$ cat config.mk
export PLATFORM = asap7
export DESIGN_NAME = pcs_sync_multi
export DESIGN_NICKNAME = d
export VERILOG_FILES = /design/src/rtl/pcs_sync_multi_pkg.sv /design/src/rtl/pcs_sync_lane.sv /design/src/rtl/pcs_sync_multi.sv
export SDC_FILE = /design/constraint.sdc
export NUM_CORES = 1
export LEC_CHECK = 0
export BUFFER_PORTS_ARGS = -buffer_cell BUFx2_ASAP7_75t_R
export CAP_MARGIN = 20
export CORE_MARGIN = 1.2
export CORE_UTILIZATION = 49
export CORNER = WC
export CTS_CLUSTER_DIAMETER = 25
export DETAILED_ROUTE_END_ITERATION = 6
export HOLD_SLACK_MARGIN = 10.0
export PLACE_DENSITY = 0.7
export SYNTH_ARGS = -nofsm -noshare
export SYNTH_HDL_FRONTEND = slang
export SYNTH_SLANG_ARGS = --single-unit
$ cat constraint.sdc
# times in ps, capacitances in fF
create_clock -name clk -period 522 [get_ports clk]
set_input_delay 104.4 -clock clk [delete_from_list [all_inputs] [get_ports clk]]
set_output_delay 104.4 -clock clk [all_outputs]
set_load 2 [all_outputs]
$ cat src/rtl/pcs_sync_multi_pkg.sv
// Shared definitions for the multi-lane 1000BASE-X code-group synchronization block.
package pcs_sync_multi_pkg;

  localparam int unsigned STATE_W = 2;

  localparam logic [STATE_W-1:0] SYNC_LOSS = 2'd0;
  localparam logic [STATE_W-1:0] SYNC_CDET = 2'd1;
  localparam logic [STATE_W-1:0] SYNC_ACQ  = 2'd2;
  localparam logic [STATE_W-1:0] SYNC_OK   = 2'd3;

  localparam int unsigned DEF_LANES       = 1;
  localparam int unsigned DEF_ACQ_COMMAS  = 3;
  localparam int unsigned DEF_LOSS_THRESH = 4;
  localparam int unsigned DEF_GOOD_RUN    = 4;
  localparam int unsigned DEF_CNT_W       = 8;

  localparam int unsigned ACQ_W  = 3;
  localparam int unsigned BAD_W  = 3;
  localparam int unsigned GOOD_W = 4;

endpackage

$ cat src/rtl/pcs_sync_lane.sv
// One lane of code-group synchronization: FSM, acquisition/bad-level counters
// and a saturating loss-of-sync event counter.
module pcs_sync_lane
  import pcs_sync_multi_pkg::*;
#(
  parameter int unsigned ACQ_COMMAS  = DEF_ACQ_COMMAS,
  parameter int unsigned LOSS_THRESH = DEF_LOSS_THRESH,
  parameter int unsigned GOOD_RUN    = DEF_GOOD_RUN,
  parameter int unsigned CNT_W       = DEF_CNT_W
) (
  input  logic             clk,
  input  logic             reset,
  input  logic             cg_en,
  input  logic             cg_comma,
  input  logic             cg_invalid,
  input  logic             signal_detect,
  input  logic             cnt_clear,
  output logic             sync_status,
  output logic             rx_even,
  output logic [CNT_W-1:0] loss_cnt
);

  logic [STATE_W-1:0] state_q, state_d;
  logic               sync_q, sync_d;
  logic               rx_even_q, rx_even_d;
  logic [ACQ_W-1:0]   acq_cnt_q, acq_cnt_d;
  logic [BAD_W-1:0]   bad_lvl_q, bad_lvl_d;
  logic [GOOD_W-1:0]  good_cnt_q, good_cnt_d;
  logic [CNT_W-1:0]   loss_cnt_q, loss_cnt_d;
  logic               cg_bad;
  logic               loss_inc;

  always_comb begin
    state_d    = state_q;
    rx_even_d  = rx_even_q;
    acq_cnt_d  = acq_cnt_q;
    bad_lvl_d  = bad_lvl_q;
    good_cnt_d = good_cnt_q;
    loss_cnt_d = loss_cnt_q;
    cg_bad     = cg_invalid | (cg_comma & rx_even_q);

    if (!signal_detect) begin
      state_d = SYNC_LOSS;
      if (cg_en) rx_even_d = ~rx_even_q;
    end else if (cg_en) begin
      case (state_q)
        SYNC_LOSS: begin
          rx_even_d = ~rx_even_q;
          if (cg_comma) begin
            state_d   = SYNC_CDET;
            acq_cnt_d = ACQ_W'(1);
            rx_even_d = 1'b1;
          end
        end
        SYNC_CDET: begin
          if (cg_invalid) begin
            state_d   = SYNC_LOSS;
            rx_even_d = ~rx_even_q;
          end else begin
            state_d   = SYNC_ACQ;
            rx_even_d = 1'b0;
          end
        end
        SYNC_ACQ: begin
          rx_even_d = ~rx_even_q;
          if (cg_bad) begin
            state_d = SYNC_LOSS;
          end else if (cg_comma) begin
            rx_even_d = 1'b1;
            if (acq_cnt_q == ACQ_W'(ACQ_COMMAS - 1)) begin
              state_d = SYNC_OK;
            end else begin
              state_d   = SYNC_CDET;
              acq_cnt_d = acq_cnt_q + ACQ_W'(1);
            end
          end
        end
        default: begin
          rx_even_d = cg_comma ? 1'b1 : ~rx_even_q;
          if (cg_bad) begin
            good_cnt_d = '0;
            if (bad_lvl_q == BAD_W'(LOSS_THRESH - 1)) state_d = SYNC_LOSS;
            else bad_lvl_d = bad_lvl_q + BAD_W'(1);
          end else if (bad_lvl_q != '0) begin
            // A full run of good code-groups earns back one bad-level step
            if (good_cnt_q == GOOD_W'(GOOD_RUN - 1)) begin
              bad_lvl_d  = bad_lvl_q - BAD_W'(1);
              good_cnt_d = '0;
            end else begin
              good_cnt_d = good_cnt_q + GOOD_W'(1);
            end
          end
        end
      endcase
    end

    if (state_d == SYNC_LOSS) begin
      acq_cnt_d  = '0;
      bad_lvl_d  = '0;
      good_cnt_d = '0;
    end

    loss_inc = (state_q == SYNC_OK) && (state_d == SYNC_LOSS);
    if (cnt_clear) loss_cnt_d = '0;
    else if (loss_inc && (loss_cnt_q != {CNT_W{1'b1}})) loss_cnt_d = loss_cnt_q + CNT_W'(1);

    sync_d = (state_d == SYNC_OK);
  end

  always_ff @(posedge clk) begin
    if (reset) begin
      state_q    <= SYNC_LOSS;
      sync_q     <= 1'b0;
      rx_even_q  <= 1'b0;
      acq_cnt_q  <= '0;
      bad_lvl_q  <= '0;
      good_cnt_q <= '0;
      loss_cnt_q <= '0;
    end else begin
      state_q    <= state_d;
      sync_q     <= sync_d;
      rx_even_q  <= rx_even_d;
      acq_cnt_q  <= acq_cnt_d;
      bad_lvl_q  <= bad_lvl_d;
      good_cnt_q <= good_cnt_d;
      loss_cnt_q <= loss_cnt_d;
    end
  end

  assign sync_status = sync_q;
  assign rx_even     = rx_even_q;
  assign loss_cnt    = loss_cnt_q;

endmodule

$ cat src/rtl/pcs_sync_multi.sv
// Multi-lane 1000BASE-X code-group synchronization: independent per-lane sync
// FSMs plus an aggregate all-lanes-synced flag.
module pcs_sync_multi
  import pcs_sync_multi_pkg::*;
#(
  parameter int unsigned LANES       = DEF_LANES,
  parameter int unsigned ACQ_COMMAS  = DEF_ACQ_COMMAS,
  parameter int unsigned LOSS_THRESH = DEF_LOSS_THRESH,
  parameter int unsigned GOOD_RUN    = DEF_GOOD_RUN,
  parameter int unsigned CNT_W       = DEF_CNT_W
) (
  input  logic                   clk,
  input  logic                   reset,
  input  logic [LANES-1:0]       cg_en,
  input  logic [LANES-1:0]       cg_comma,
  input  logic [LANES-1:0]       cg_invalid,
  input  logic [LANES-1:0]       signal_detect,
  input  logic                   cnt_clear,
  output logic [LANES-1:0]       sync_status,
  output logic [LANES-1:0]       rx_even,
  output logic                   all_sync,
  output logic [LANES*CNT_W-1:0] loss_cnt
);

  for (genvar g = 0; g < LANES; g++) begin : g_lane
    pcs_sync_lane #(
      .ACQ_COMMAS (ACQ_COMMAS),
      .LOSS_THRESH(LOSS_THRESH),
      .GOOD_RUN   (GOOD_RUN),
      .CNT_W      (CNT_W)
    ) u_lane (
      .clk          (clk),
      .reset        (reset),
      .cg_en        (cg_en[g]),
      .cg_comma     (cg_comma[g]),
      .cg_invalid   (cg_invalid[g]),
      .signal_detect(signal_detect[g]),
      .cnt_clear    (cnt_clear),
      .sync_status  (sync_status[g]),
      .rx_even      (rx_even[g]),
      .loss_cnt     (loss_cnt[g*CNT_W +: CNT_W])
    );
  end

  // Derived from registered per-lane status, so no extra flop stage
  assign all_sync = &sync_status;

endmodule

==> results.py, run 1 <==
metrics = {
    "outcome": {
        "status": "completed",
    },
    "pwr": {
        "p_leak_nw": 295,
        "ir_drop_mv": 0.867,
        "internal_power_uw": 49.8,
        "power_density_nw_per_um2": 2820,
        "pwr-share-comb": 0.119,
        "p_seq_frac": 0.595,
        "p_clk_frac": 0.286,
        "p_sw_frac": 0.257,
        "p_switching_uw": 17.4,
    },
    "global_route": {
        "overflow": 0,
        "grt_pass1_wl_um": 665,
        "grt_pass1_vias": 1534,
        "track_usage": 0.0576,
        "grt_max_degree": 13,
    },
    "placement": {
        "gp_congestion": 0.540,
        "port_buffers": 17,
        "hpwlAfterDp_um": 306,
        "dpl-instance-area_um2": 23.6,
    },
    "critical_path": {
        "end_kind": "flip-flop",
        "required_ps": 593,
        "worst_ep_arrival_time_ps": 514,
        "path_class": "flip-flop to flip-flop",
        "critPathMaxFanout": 11,
        "cp-start-kind": "flip-flop",
    },
    "cts": {
        "cts_sinks": 22,
        "root_buffer": "BUFx2",
        "clock_latency_ps": 73,
        "cts_tree": "built",
        "ctsLongestPathBuffers": 2,
        "cts_resized": 0,
        "clk_transition_reported_paths_ps": 60,
        "ctsHoldBuffers": 0,
        "htree_levels": 1,
        "cts_buffers": 3,
        "cts_setup_buffers": 0,
    },
    "synth": {
        "synth_most_common_cell": "INVx1",
        "synth_comb_area_leader": "compound AO/OA/AOI/OAI gates",
        "seq_area_frac_synth": 0.280,
        "syn-num-nets": 186,
        "ys_ff_latch": 22,
        "synthCells": 179,
        "ys_types": 41,
        "yosys-top-cells-area": "DFFHQNx1 (28%), OA21x2 (4.9%), OA211x2 (4.6%), INVx1 (4.4%), AND3x1 (4.2%)",
        "synth_compound_area_frac": 0.290,
        "synth_top_area_frac": 0.280,
        "synth_fa_ha_area_frac": 0,
        "synth_ff_type": "DFFHQNx1",
        "avgSynthCellArea_um2": 0.128,
        "synth_common_cells": "INVx1 (23), DFFHQNx1 (22), AND3x1 (11), OA21x2 (11), OR3x1 (10)",
        "yosysWarnings": 1,
        "synthArstFlopShare": 0,
        "syn_area_um2": 22.9,
        "yosys.area_share.simple": 0.267,
        "synth_xor_area_frac": 0.0152,
        "yosysTopAreaCell": "DFFHQNx1",
    },
    "finish": {
        "utilization": 0.546,
        "final_nets": 195,
        "diodes": 0,
        "fill_cells": 236,
        "drive_gt1_frac": 0.353,
        "area_growth_pct": 4.13,
        "final_area_um2": 23.9,
    },
    "timing": {
        "setup_viol": 0,
        "worst_pin_slew_ps": 133,
        "timing.final.max_slew_violations": 0,
        "hold_viol": 0,
        "max_freq_mhz": 2260,
        "fin_skew_ps": 8.30,
        "relSlewSlack": 0.585,
        "rsz0062_at_grt": "no",
        "post-route-period-util": 0.849,
        "fin_crit_ps": 443,
        "tns_ps": 0,
    },
    "drt": {
        "dr_total_vias": 1624,
        "routed_wl_um": 395,
        "routedWlPerCell_um": 1.68,
        "drtIter0Drc": 17,
        "first_pass_iters": 2,
        "avgViaCountPerCell": 6.91,
        "drc": 0,
        "final_antenna_net_count": 0,
    },
    "die": {
        "initial_utilization": 0.525,
        "rows": 24,
        "dieArea_um2": 85.4,
        "ios": 18,
        "dieWidth_um": 9.24,
        "die_h_um": 9.24,
        "core-area_um2": 43.7,
    },
    "min_path": {
        "hold_class": "primary input to flip-flop",
    },
    "job": {
        "drv_cap": 0,
    },
}
==> area by class of cell <==
class | count | area, um2 | share of cell area
clock buffers | 4 | 0.335 | 0.0140
inverters | 27 | 1.30 | 0.0543
multi-input cells | 116 | 13.1 | 0.550
flip-flops and latches | 22 | 6.42 | 0.268
well taps | 48 | 1.40 | 0.0586
repair buffers | 18 | 1.31 | 0.0549
==> per-stage QoR <==
stage | hold slack (ps) | cells | setup slack (ps) | total power [mW]
after floorplan | 87.4 | 179 | 112 | 0.0494
after global placement | 91.2 | 231 | 98.4 | 0.0498
after detailed placement | 93.4 | 231 | 89.2 | 0.0498
after CTS | 63.2 | 235 | 80.6 | 0.0683
after global routing | 64.0 | 235 | 65.8 | 0.0698
final | 66.7 | 235 | 78.7 | 0.0675
==> routing by layer <==
layer	up-vias	track usage	wire length, um
M1	653	-	-
M2	866	0.114	147
M3	93	0.130	210
M4	12	0.0211	29
M5	0	0.0107	8
M6	0	0	0
M7	-	0	0
==> layout by cell type, fill, tap and decap left out, drive strengths merged <==
master  count
AND2        4
AND3       12
AND4        8
AND5        1
AO21       10
AO31        3
AO32        1
AOI21       4
AOI211      2
AOI22       1
AOI221      2
BUF        22
DFFHQN     22
INV        27
NAND2       6
NAND3       1
NOR2        8
NOR3        2
OA21       11
OA211       9
OA22        3
OA222       1
OA31        2
OAI21       3
OR2         2
OR3        10
OR4         6
OR5         2
XNOR2       2
==> power groups by stage <==
stage | sequential, mW | combinational, mW | clock [mW]
after floorplan | 0.0415 | 0.00795 | 0
after global placement | 0.0418 | 0.00792 | 0
after detailed placement | 0.0418 | 0.00798 | 0
after CTS | 0.0402 | 0.00801 | 0.0202
after global routing | 0.0402 | 0.00847 | 0.0211
final | 0.0401 | 0.00802 | 0.0193
==> sequential cells by signal (all words and copies together) (netlist names) <==
name,flops
g_lane.u_lane.sync_status,1
g_lane.u_lane.bad_lvl_q,3
g_lane.u_lane.state_q,2
g_lane.u_lane.good_cnt_q,4
g_lane.u_lane.acq_cnt_q,3
g_lane.u_lane.rx_even,1
g_lane.u_lane.loss_cnt,8
==> path summary, 6_finish.rpt <==
check | end | depth (start not counted) | slack (ps) | from
worst max-delay path | g_lane[0].u_lane.good_cnt_q[1]$_SDFFE_PP0P_ | 5 | 79 | g_lane[0].u_lane.state_q[0]$_SDFF_PP0_
worst max register to register | g_lane[0].u_lane.good_cnt_q[1]$_SDFFE_PP0P_ | 5 | 79 | g_lane[0].u_lane.state_q[0]$_SDFF_PP0_
worst min register to register | g_lane[0].u_lane.loss_cnt[6]$_SDFFE_PP0P_ | 1 | 86 | g_lane[0].u_lane.loss_cnt[7]$_SDFFE_PP0P_
worst min-delay path | g_lane[0].u_lane.loss_cnt[6]$_SDFFE_PP0P_ | 3 | 67 | cnt_clear
==> worst max-delay path, cell delays in order (launching register included) <==
cell      delay [ps]
DFFHQNx1         138
OR2x6             63
NOR2x1            56
OA211x2           91
XNOR2x1           34
OA211x2           57
==> kinds of logic (layout without fill, tap and decap cells) <==
logic type      Yosys count  after routing
flops                    22             22
simple gates             62             62
buf+inv                  41             49
compound gates           52             52
xor+xnor                  2              2
No activity file was read; power rests on OpenSTA's default activity.
==> run 2: changes to the inputs <==
- clock period: 522 -> 450 ps (I/O delays scaled with it)
==> run 2 against run 1 <==
Compared with the run above:
- fmax is 4.3% higher
- sequential power increased by 16%
- core utilization rose by 0.067 points
- first-iteration DRC count decreased by 24%
==> results.py, run 2 (synthesis results as in run 1) <==
metrics = {
    "timing": {
        "tns_ps": 0,
        "rsz0062_at_grt": "no",
        "relSlewSlack": 0.601,
        "fin_crit_ps": 425,
        "timing.final.max_slew_violations": 0,
        "post-route-period-util": 0.944,
        "fin_skew_ps": 5.75,
        "max_freq_mhz": 2350,
        "setup_viol": 0,
        "holdWs_ps": 53.3,
        "hold_viol": 0,
        "worst_pin_slew_ps": 128,
    },
    "drt": {
        "dr_total_vias": 1649,
        "final_antenna_net_count": 0,
        "routed_wl_um": 406,
        "first_pass_iters": 4,
        "avgViaCountPerCell": 6.99,
        "routedWlPerCell_um": 1.72,
        "drtIter0Drc": 13,
        "drc": 0,
    },
    "job": {
        "drv_cap": 0,
    },
    "critical_path": {
        "path_class": "flip-flop to flip-flop",
        "slowest_delay_ps": 139,
        "crit_chain": "INVx1, OR3x1, AOI21x1, OA31x2, OA222x2",
        "worst_ep_arrival_time_ps": 481,
        "slowest_stage": "DFFHQNx1",
        "critPathMaxFanout": 11,
        "reg2regPathDepth": 5,
        "end_kind": "flip-flop",
        "cp-start-kind": "flip-flop",
        "required_ps": 506,
    },
    "cts": {
        "htree_levels": 1,
        "ctsLongestPathBuffers": 2,
        "cts_buffers": 3,
        "cts_resized": 0,
        "clock_latency_ps": 70,
        "cts_tree": "built",
        "root_buffer": "BUFx2",
        "ctsHoldBuffers": 0,
        "clk_transition_reported_paths_ps": 56,
        "cts_setup_buffers": 0,
        "cts_sinks": 22,
    },
    "min_path": {
        "worst_hold_path.num_cells": 3,
        "hold_class": "primary input to flip-flop",
    },
    "finish": {
        "final_area_um2": 23.9,
        "diodes": 0,
        "final_nets": 197,
        "fill_cells": 223,
        "register_area_um2": 6.42,
        "drive_gt1_frac": 0.356,
        "largest_register_ffs": 8,
        "final_cell_mix": "INVx1 (23), BUFx2 (23), DFFHQNx1 (22)",
        "multiInputGateArea_um2": 13.1,
        "area_growth_pct": 4.26,
        "utilization": 0.547,
    },
    "die": {
        "core-area_um2": 43.7,
        "die_h_um": 9.24,
        "dieWidth_um": 9.24,
        "rows": 24,
        "dieArea_um2": 85.4,
        "initial_utilization": 0.525,
        "ios": 18,
    },
    "global_route": {
        "grt_pass1_vias": 1557,
        "grt_max_degree": 13,
        "grt_pass1_wl_um": 682,
        "track_usage": 0.0592,
        "overflow": 0,
    },
    "pwr": {
        "power_density_nw_per_um2": 3130,
        "p_leak_nw": 296,
        "ir_drop_mv": 1.05,
    },
    "placement": {
        "port_buffers": 17,
        "dpl-instance-area_um2": 23.7,
        "gp_congestion": 0.531,
        "hpwlAfterDp_um": 313,
    },
    "outcome": {
        "status": "completed",
    },
}
## run 2: cell types whose count changed in the layout (fill, tap and decap cells not counted), sizes merged
cell and change:
BUF +1
## run 2: cell type report
type	count	area share
tap	48	0.0585
multi-input combinational	116	0.549
clock buffer	3	0.00914
inverter	27	0.0542
timing repair buffer	20	0.0609
sequential	22	0.268
## run 2: worst max-delay path, delay by kind of cell (launching register included)
| family | cells | cell delay, ps |
|---|---|---|
| AO/OA/AOI/OAI | 3 | 156 |
| buffers and inverters | 1 | 57 |
| AND/OR/NAND/NOR | 1 | 57 |
| flip-flops | 1 | 139 |
## run 2: power by group
part | internal (mW) | switching [mW] | total (mW)
Clock | 0.00542 | 0.0133 | 0.0188
Combinational | 0.00371 | 0.00563 | 0.00958
Sequential | 0.0457 | 0.000750 | 0.0465
Total | 0.0548 | 0.0197 | 0.0748
## run 2: final timing paths
| check | from | end | slack, ps |
|---|---|---|---|
| max | g_lane[0].u_lane.state_q[0]$_SDFF_PP0_ | g_lane[0].u_lane.acq_cnt_q[0]$_SDFFE_PP0P_ | 25 |
| min | cnt_clear | g_lane[0].u_lane.loss_cnt[0]$_SDFFE_PP0P_ | 53 |
| max reg2reg | g_lane[0].u_lane.state_q[0]$_SDFF_PP0_ | g_lane[0].u_lane.acq_cnt_q[0]$_SDFFE_PP0P_ | 25 |
| min reg2reg | g_lane[0].u_lane.loss_cnt[7]$_SDFFE_PP0P_ | g_lane[0].u_lane.loss_cnt[6]$_SDFFE_PP0P_ | 93 |
## run 2: metal layers
layer | wire (um) | GRT usage | up-vias
M4 | 37 | 0.0239 | 18
M7 | 0 | 0 | -
M5 | 14 | 0.0132 | 0
M3 | 215 | 0.131 | 109
M1 | - | - | 655
M6 | 0 | 0 | 0
M2 | 137 | 0.116 | 867
## run 2: metrics by stage
stage / instances / worst slack [ps] / power [mW]
after floorplan: 179 / 39.8 / 0.0573
after global placement: 233 / 40.3 / 0.0578
after detailed placement: 233 / 29.8 / 0.0580
after CTS: 236 / 26.6 / 0.0749
after global routing: 236 / 8.03 / 0.0769
final: 236 / 25.1 / 0.0748
==> run 3: changes to the inputs <==
- ABC_AREA: not set -> 1
==> run 3 against run 2 <==
Compared with the run above:
- die area increased by 5.3%
- first-iteration DRC count increased to 3.8 times the previous value
- total power increased by 9.0%
- register-to-register slack improved by 4 ps
- clock power increased by 19%
- synthesized cell count increased by 4.5%
- combinational power increased by 34%
- core utilization increased by 2.4 points
- worst setup slack improved by 3.9 ps
- critical endpoint is now g_lane[0].u_lane.loss_cnt[3]$_SDFFE_PP0P_
- largest cell class unchanged
- largest power group unchanged
==> results.py, run 3 <==
metrics = {
    "critical_path": {
        "cp-start-kind": "flip-flop",
        "required_ps": 499,
        "crit_start": "g_lane[0].u_lane.state_q[0]$_SDFF_PP0_",
        "reg2reg_from": "g_lane[0].u_lane.state_q[0]$_SDFF_PP0_",
        "critPathMaxFanout": 8,
        "path_class": "flip-flop to flip-flop",
        "rrSetupSlack_ps": 29,
        "end_kind": "flip-flop",
        "worst_ep_arrival_time_ps": 470,
    },
    "pwr": {
        "power_density_nw_per_um2": 3010,
        "ir_drop_mv": 0.808,
        "p_total_uw": 81.6,
        "p_leak_nw": 322,
    },
    "synth": {
        "synth_top_area_frac": 0.261,
        "yosys-top-cells-area": "DFFHQNx1 (26%), AOI21x1 (9.0%), OAI21x1 (8.1%), XOR2x2 (7.2%), NAND3x1 (5.9%)",
        "yosysWarnings": 1,
        "synth_most_common_cell": "DFFHQNx1",
        "yosysTopAreaCell": "DFFHQNx1",
        "yosys.area_share.simple": 0.331,
        "synth_ff_type": "DFFHQNx1",
        "synth_comb_area_leader": "simple AND/OR/NAND/NOR gates",
        "synth_fa_ha_area_frac": 0,
        "synth_compound_area_frac": 0.229,
        "syn_area_um2": 24.6,
        "avgSynthCellArea_um2": 0.132,
        "synth_xor_area_frac": 0.0782,
        "synthCells": 187,
        "synth_common_cells": "DFFHQNx1 (22), AOI21x1 (19), INVx1 (18)",
        "synthArstFlopShare": 0,
        "syn-num-nets": 194,
        "seq_area_frac_synth": 0.261,
        "ys_ff_latch": 22,
        "ys_types": 29,
    },
    "global_route": {
        "overflow": 0,
        "grt_max_degree": 13,
        "grt_pass1_wl_um": 664,
        "track_usage": 0.0566,
        "grt_pass1_vias": 1591,
    },
    "drt": {
        "routed_wl_um": 387,
        "drtIter0Drc": 49,
        "final_antenna_net_count": 0,
        "avgViaCountPerCell": 6.09,
        "first_pass_iters": 3,
        "routedWlPerCell_um": 1.51,
        "drc": 0,
        "dr_total_vias": 1558,
    },
    "die": {
        "dieArea_um2": 90.0,
        "core-area_um2": 47.4,
        "die_h_um": 9.49,
        "ios": 18,
        "initial_utilization": 0.519,
        "rows": 25,
        "dieWidth_um": 9.49,
    },
    "cts": {
        "cts_sinks": 22,
        "root_buffer": "BUFx2",
        "cts_buffers": 3,
        "ctsLongestPathBuffers": 2,
        "cts_tree": "built",
        "cts_resized": 0,
        "clk_transition_reported_paths_ps": 60,
        "cts_setup_buffers": 0,
        "clock_latency_ps": 72,
        "ctsHoldBuffers": 0,
        "htree_levels": 1,
    },
    "placement": {
        "pre_cts_ws_ps": 20.6,
        "hpwlAfterDp_um": 325,
        "dpl-instance-area_um2": 26.7,
        "port_buffers": 17,
        "dpl.cell_count": 252,
        "gp_congestion": 0.528,
    },
    "finish": {
        "largest_register_ffs": 8,
        "fin_cells": 256,
        "final_area_um2": 27.1,
        "final_nets": 214,
        "layout_commonest_cell": "BUFx2",
        "final_cell_mix": "BUFx2 (23), DFFHQNx1 (22), AOI21x1 (19)",
        "fill_cells": 264,
        "drive_gt1_frac": 0.345,
        "area_growth_pct": 9.95,
        "diodes": 0,
    },
    "timing": {
        "tns_ps": 0,
        "worst_pin_slew_ps": 134,
        "post-route-period-util": 0.935,
        "layout_setup_ws_ps": 29.0,
        "rsz0062_at_grt": "no",
        "relSlewSlack": 0.582,
        "max_freq_mhz": 2380,
        "setup_viol": 0,
        "fin_skew_ps": 7.95,
        "timing.final.max_slew_violations": 0,
        "hold_viol": 0,
        "fin_crit_ps": 421,
    },
    "min_path": {
        "hold_class": "primary input to flip-flop",
        "min_from": "reset",
    },
    "outcome": {
        "status": "completed",
    },
    "job": {
        "drv_cap": 0,
    },
}
[run 3: cell count changes in the layout (fill, tap and decap cells not counted), sizes merged, moves of 9 or more]
cell   before  now
OAI21       3   17
XOR2        0   11
NOR2        8   21
NAND3       1   11
OA211       9    0
AOI21       4   19
[run 3: area by class of cell]
cell class,instances,area (um2),share of cell area
Multi-Input combinational cell,131,15.7,0.581
Inverter,27,1.44,0.0533
Sequential cell,22,6.42,0.237
Clock buffer,4,0.335,0.0124
Tap cell,50,1.46,0.0539
Timing Repair Buffer,22,1.69,0.0625
[run 3: cell families (layout without fill, tap and decap cells)]
group                  Yosys count  count (layout)
flip-flops                      22              22
AND/OR/NAND/NOR                 69              69
XOR/XNOR                        12              12
AO/OA/AOI/OAI                   50              50
buffers and inverters           34              53
[run 3: final timing paths]
| path | endpoint | cells past startpoint |
|---|---|---|
| setup / recovery | g_lane[0].u_lane.loss_cnt[3]$_SDFFE_PP0P_ | 7 |
| hold / removal | g_lane[0].u_lane.rx_even$_SDFFE_PP0P_ | 2 |
| hold reg to reg | g_lane[0].u_lane.loss_cnt[7]$_SDFFE_PP0P_ | 1 |
| setup reg to reg | g_lane[0].u_lane.loss_cnt[3]$_SDFFE_PP0P_ | 7 |
[run 3: stage by stage]
step | hold WS (ps) | util
after global routing | 21.1 | 0.571
after global placement | 78.5 | 0.564
final | 24.8 | 0.571
after CTS | 25.3 | 0.571
after detailed placement | 81.3 | 0.564
after floorplan | 76.4 | -
[run 3: power by group]
part	leakage [nW]	internal [mW]	switching [mW]	total, mW
Sequential	55.8	0.0457	0.000730	0.0465
Clock	4.71	0.00853	0.0138	0.0224
Combinational	261	0.00483	0.00766	0.0128
Total	322	0.0590	0.0222	0.0816
[run 3: worst max-delay path, stage by stage (launching register included)]
cell	delay [ps]
DFFHQNx1	142
BUFx2	60
AO21x1	51
INVx1	25
AOI21x1	19
BUFx3	50
NAND3x1	24
AOI21x1	22
[run 3: metal layers]
layer  track usage  wire, um
M6               0         0
M5          0.0109         8
M7               0         0
M4          0.0210        20
M2           0.111       141
M3           0.128       216
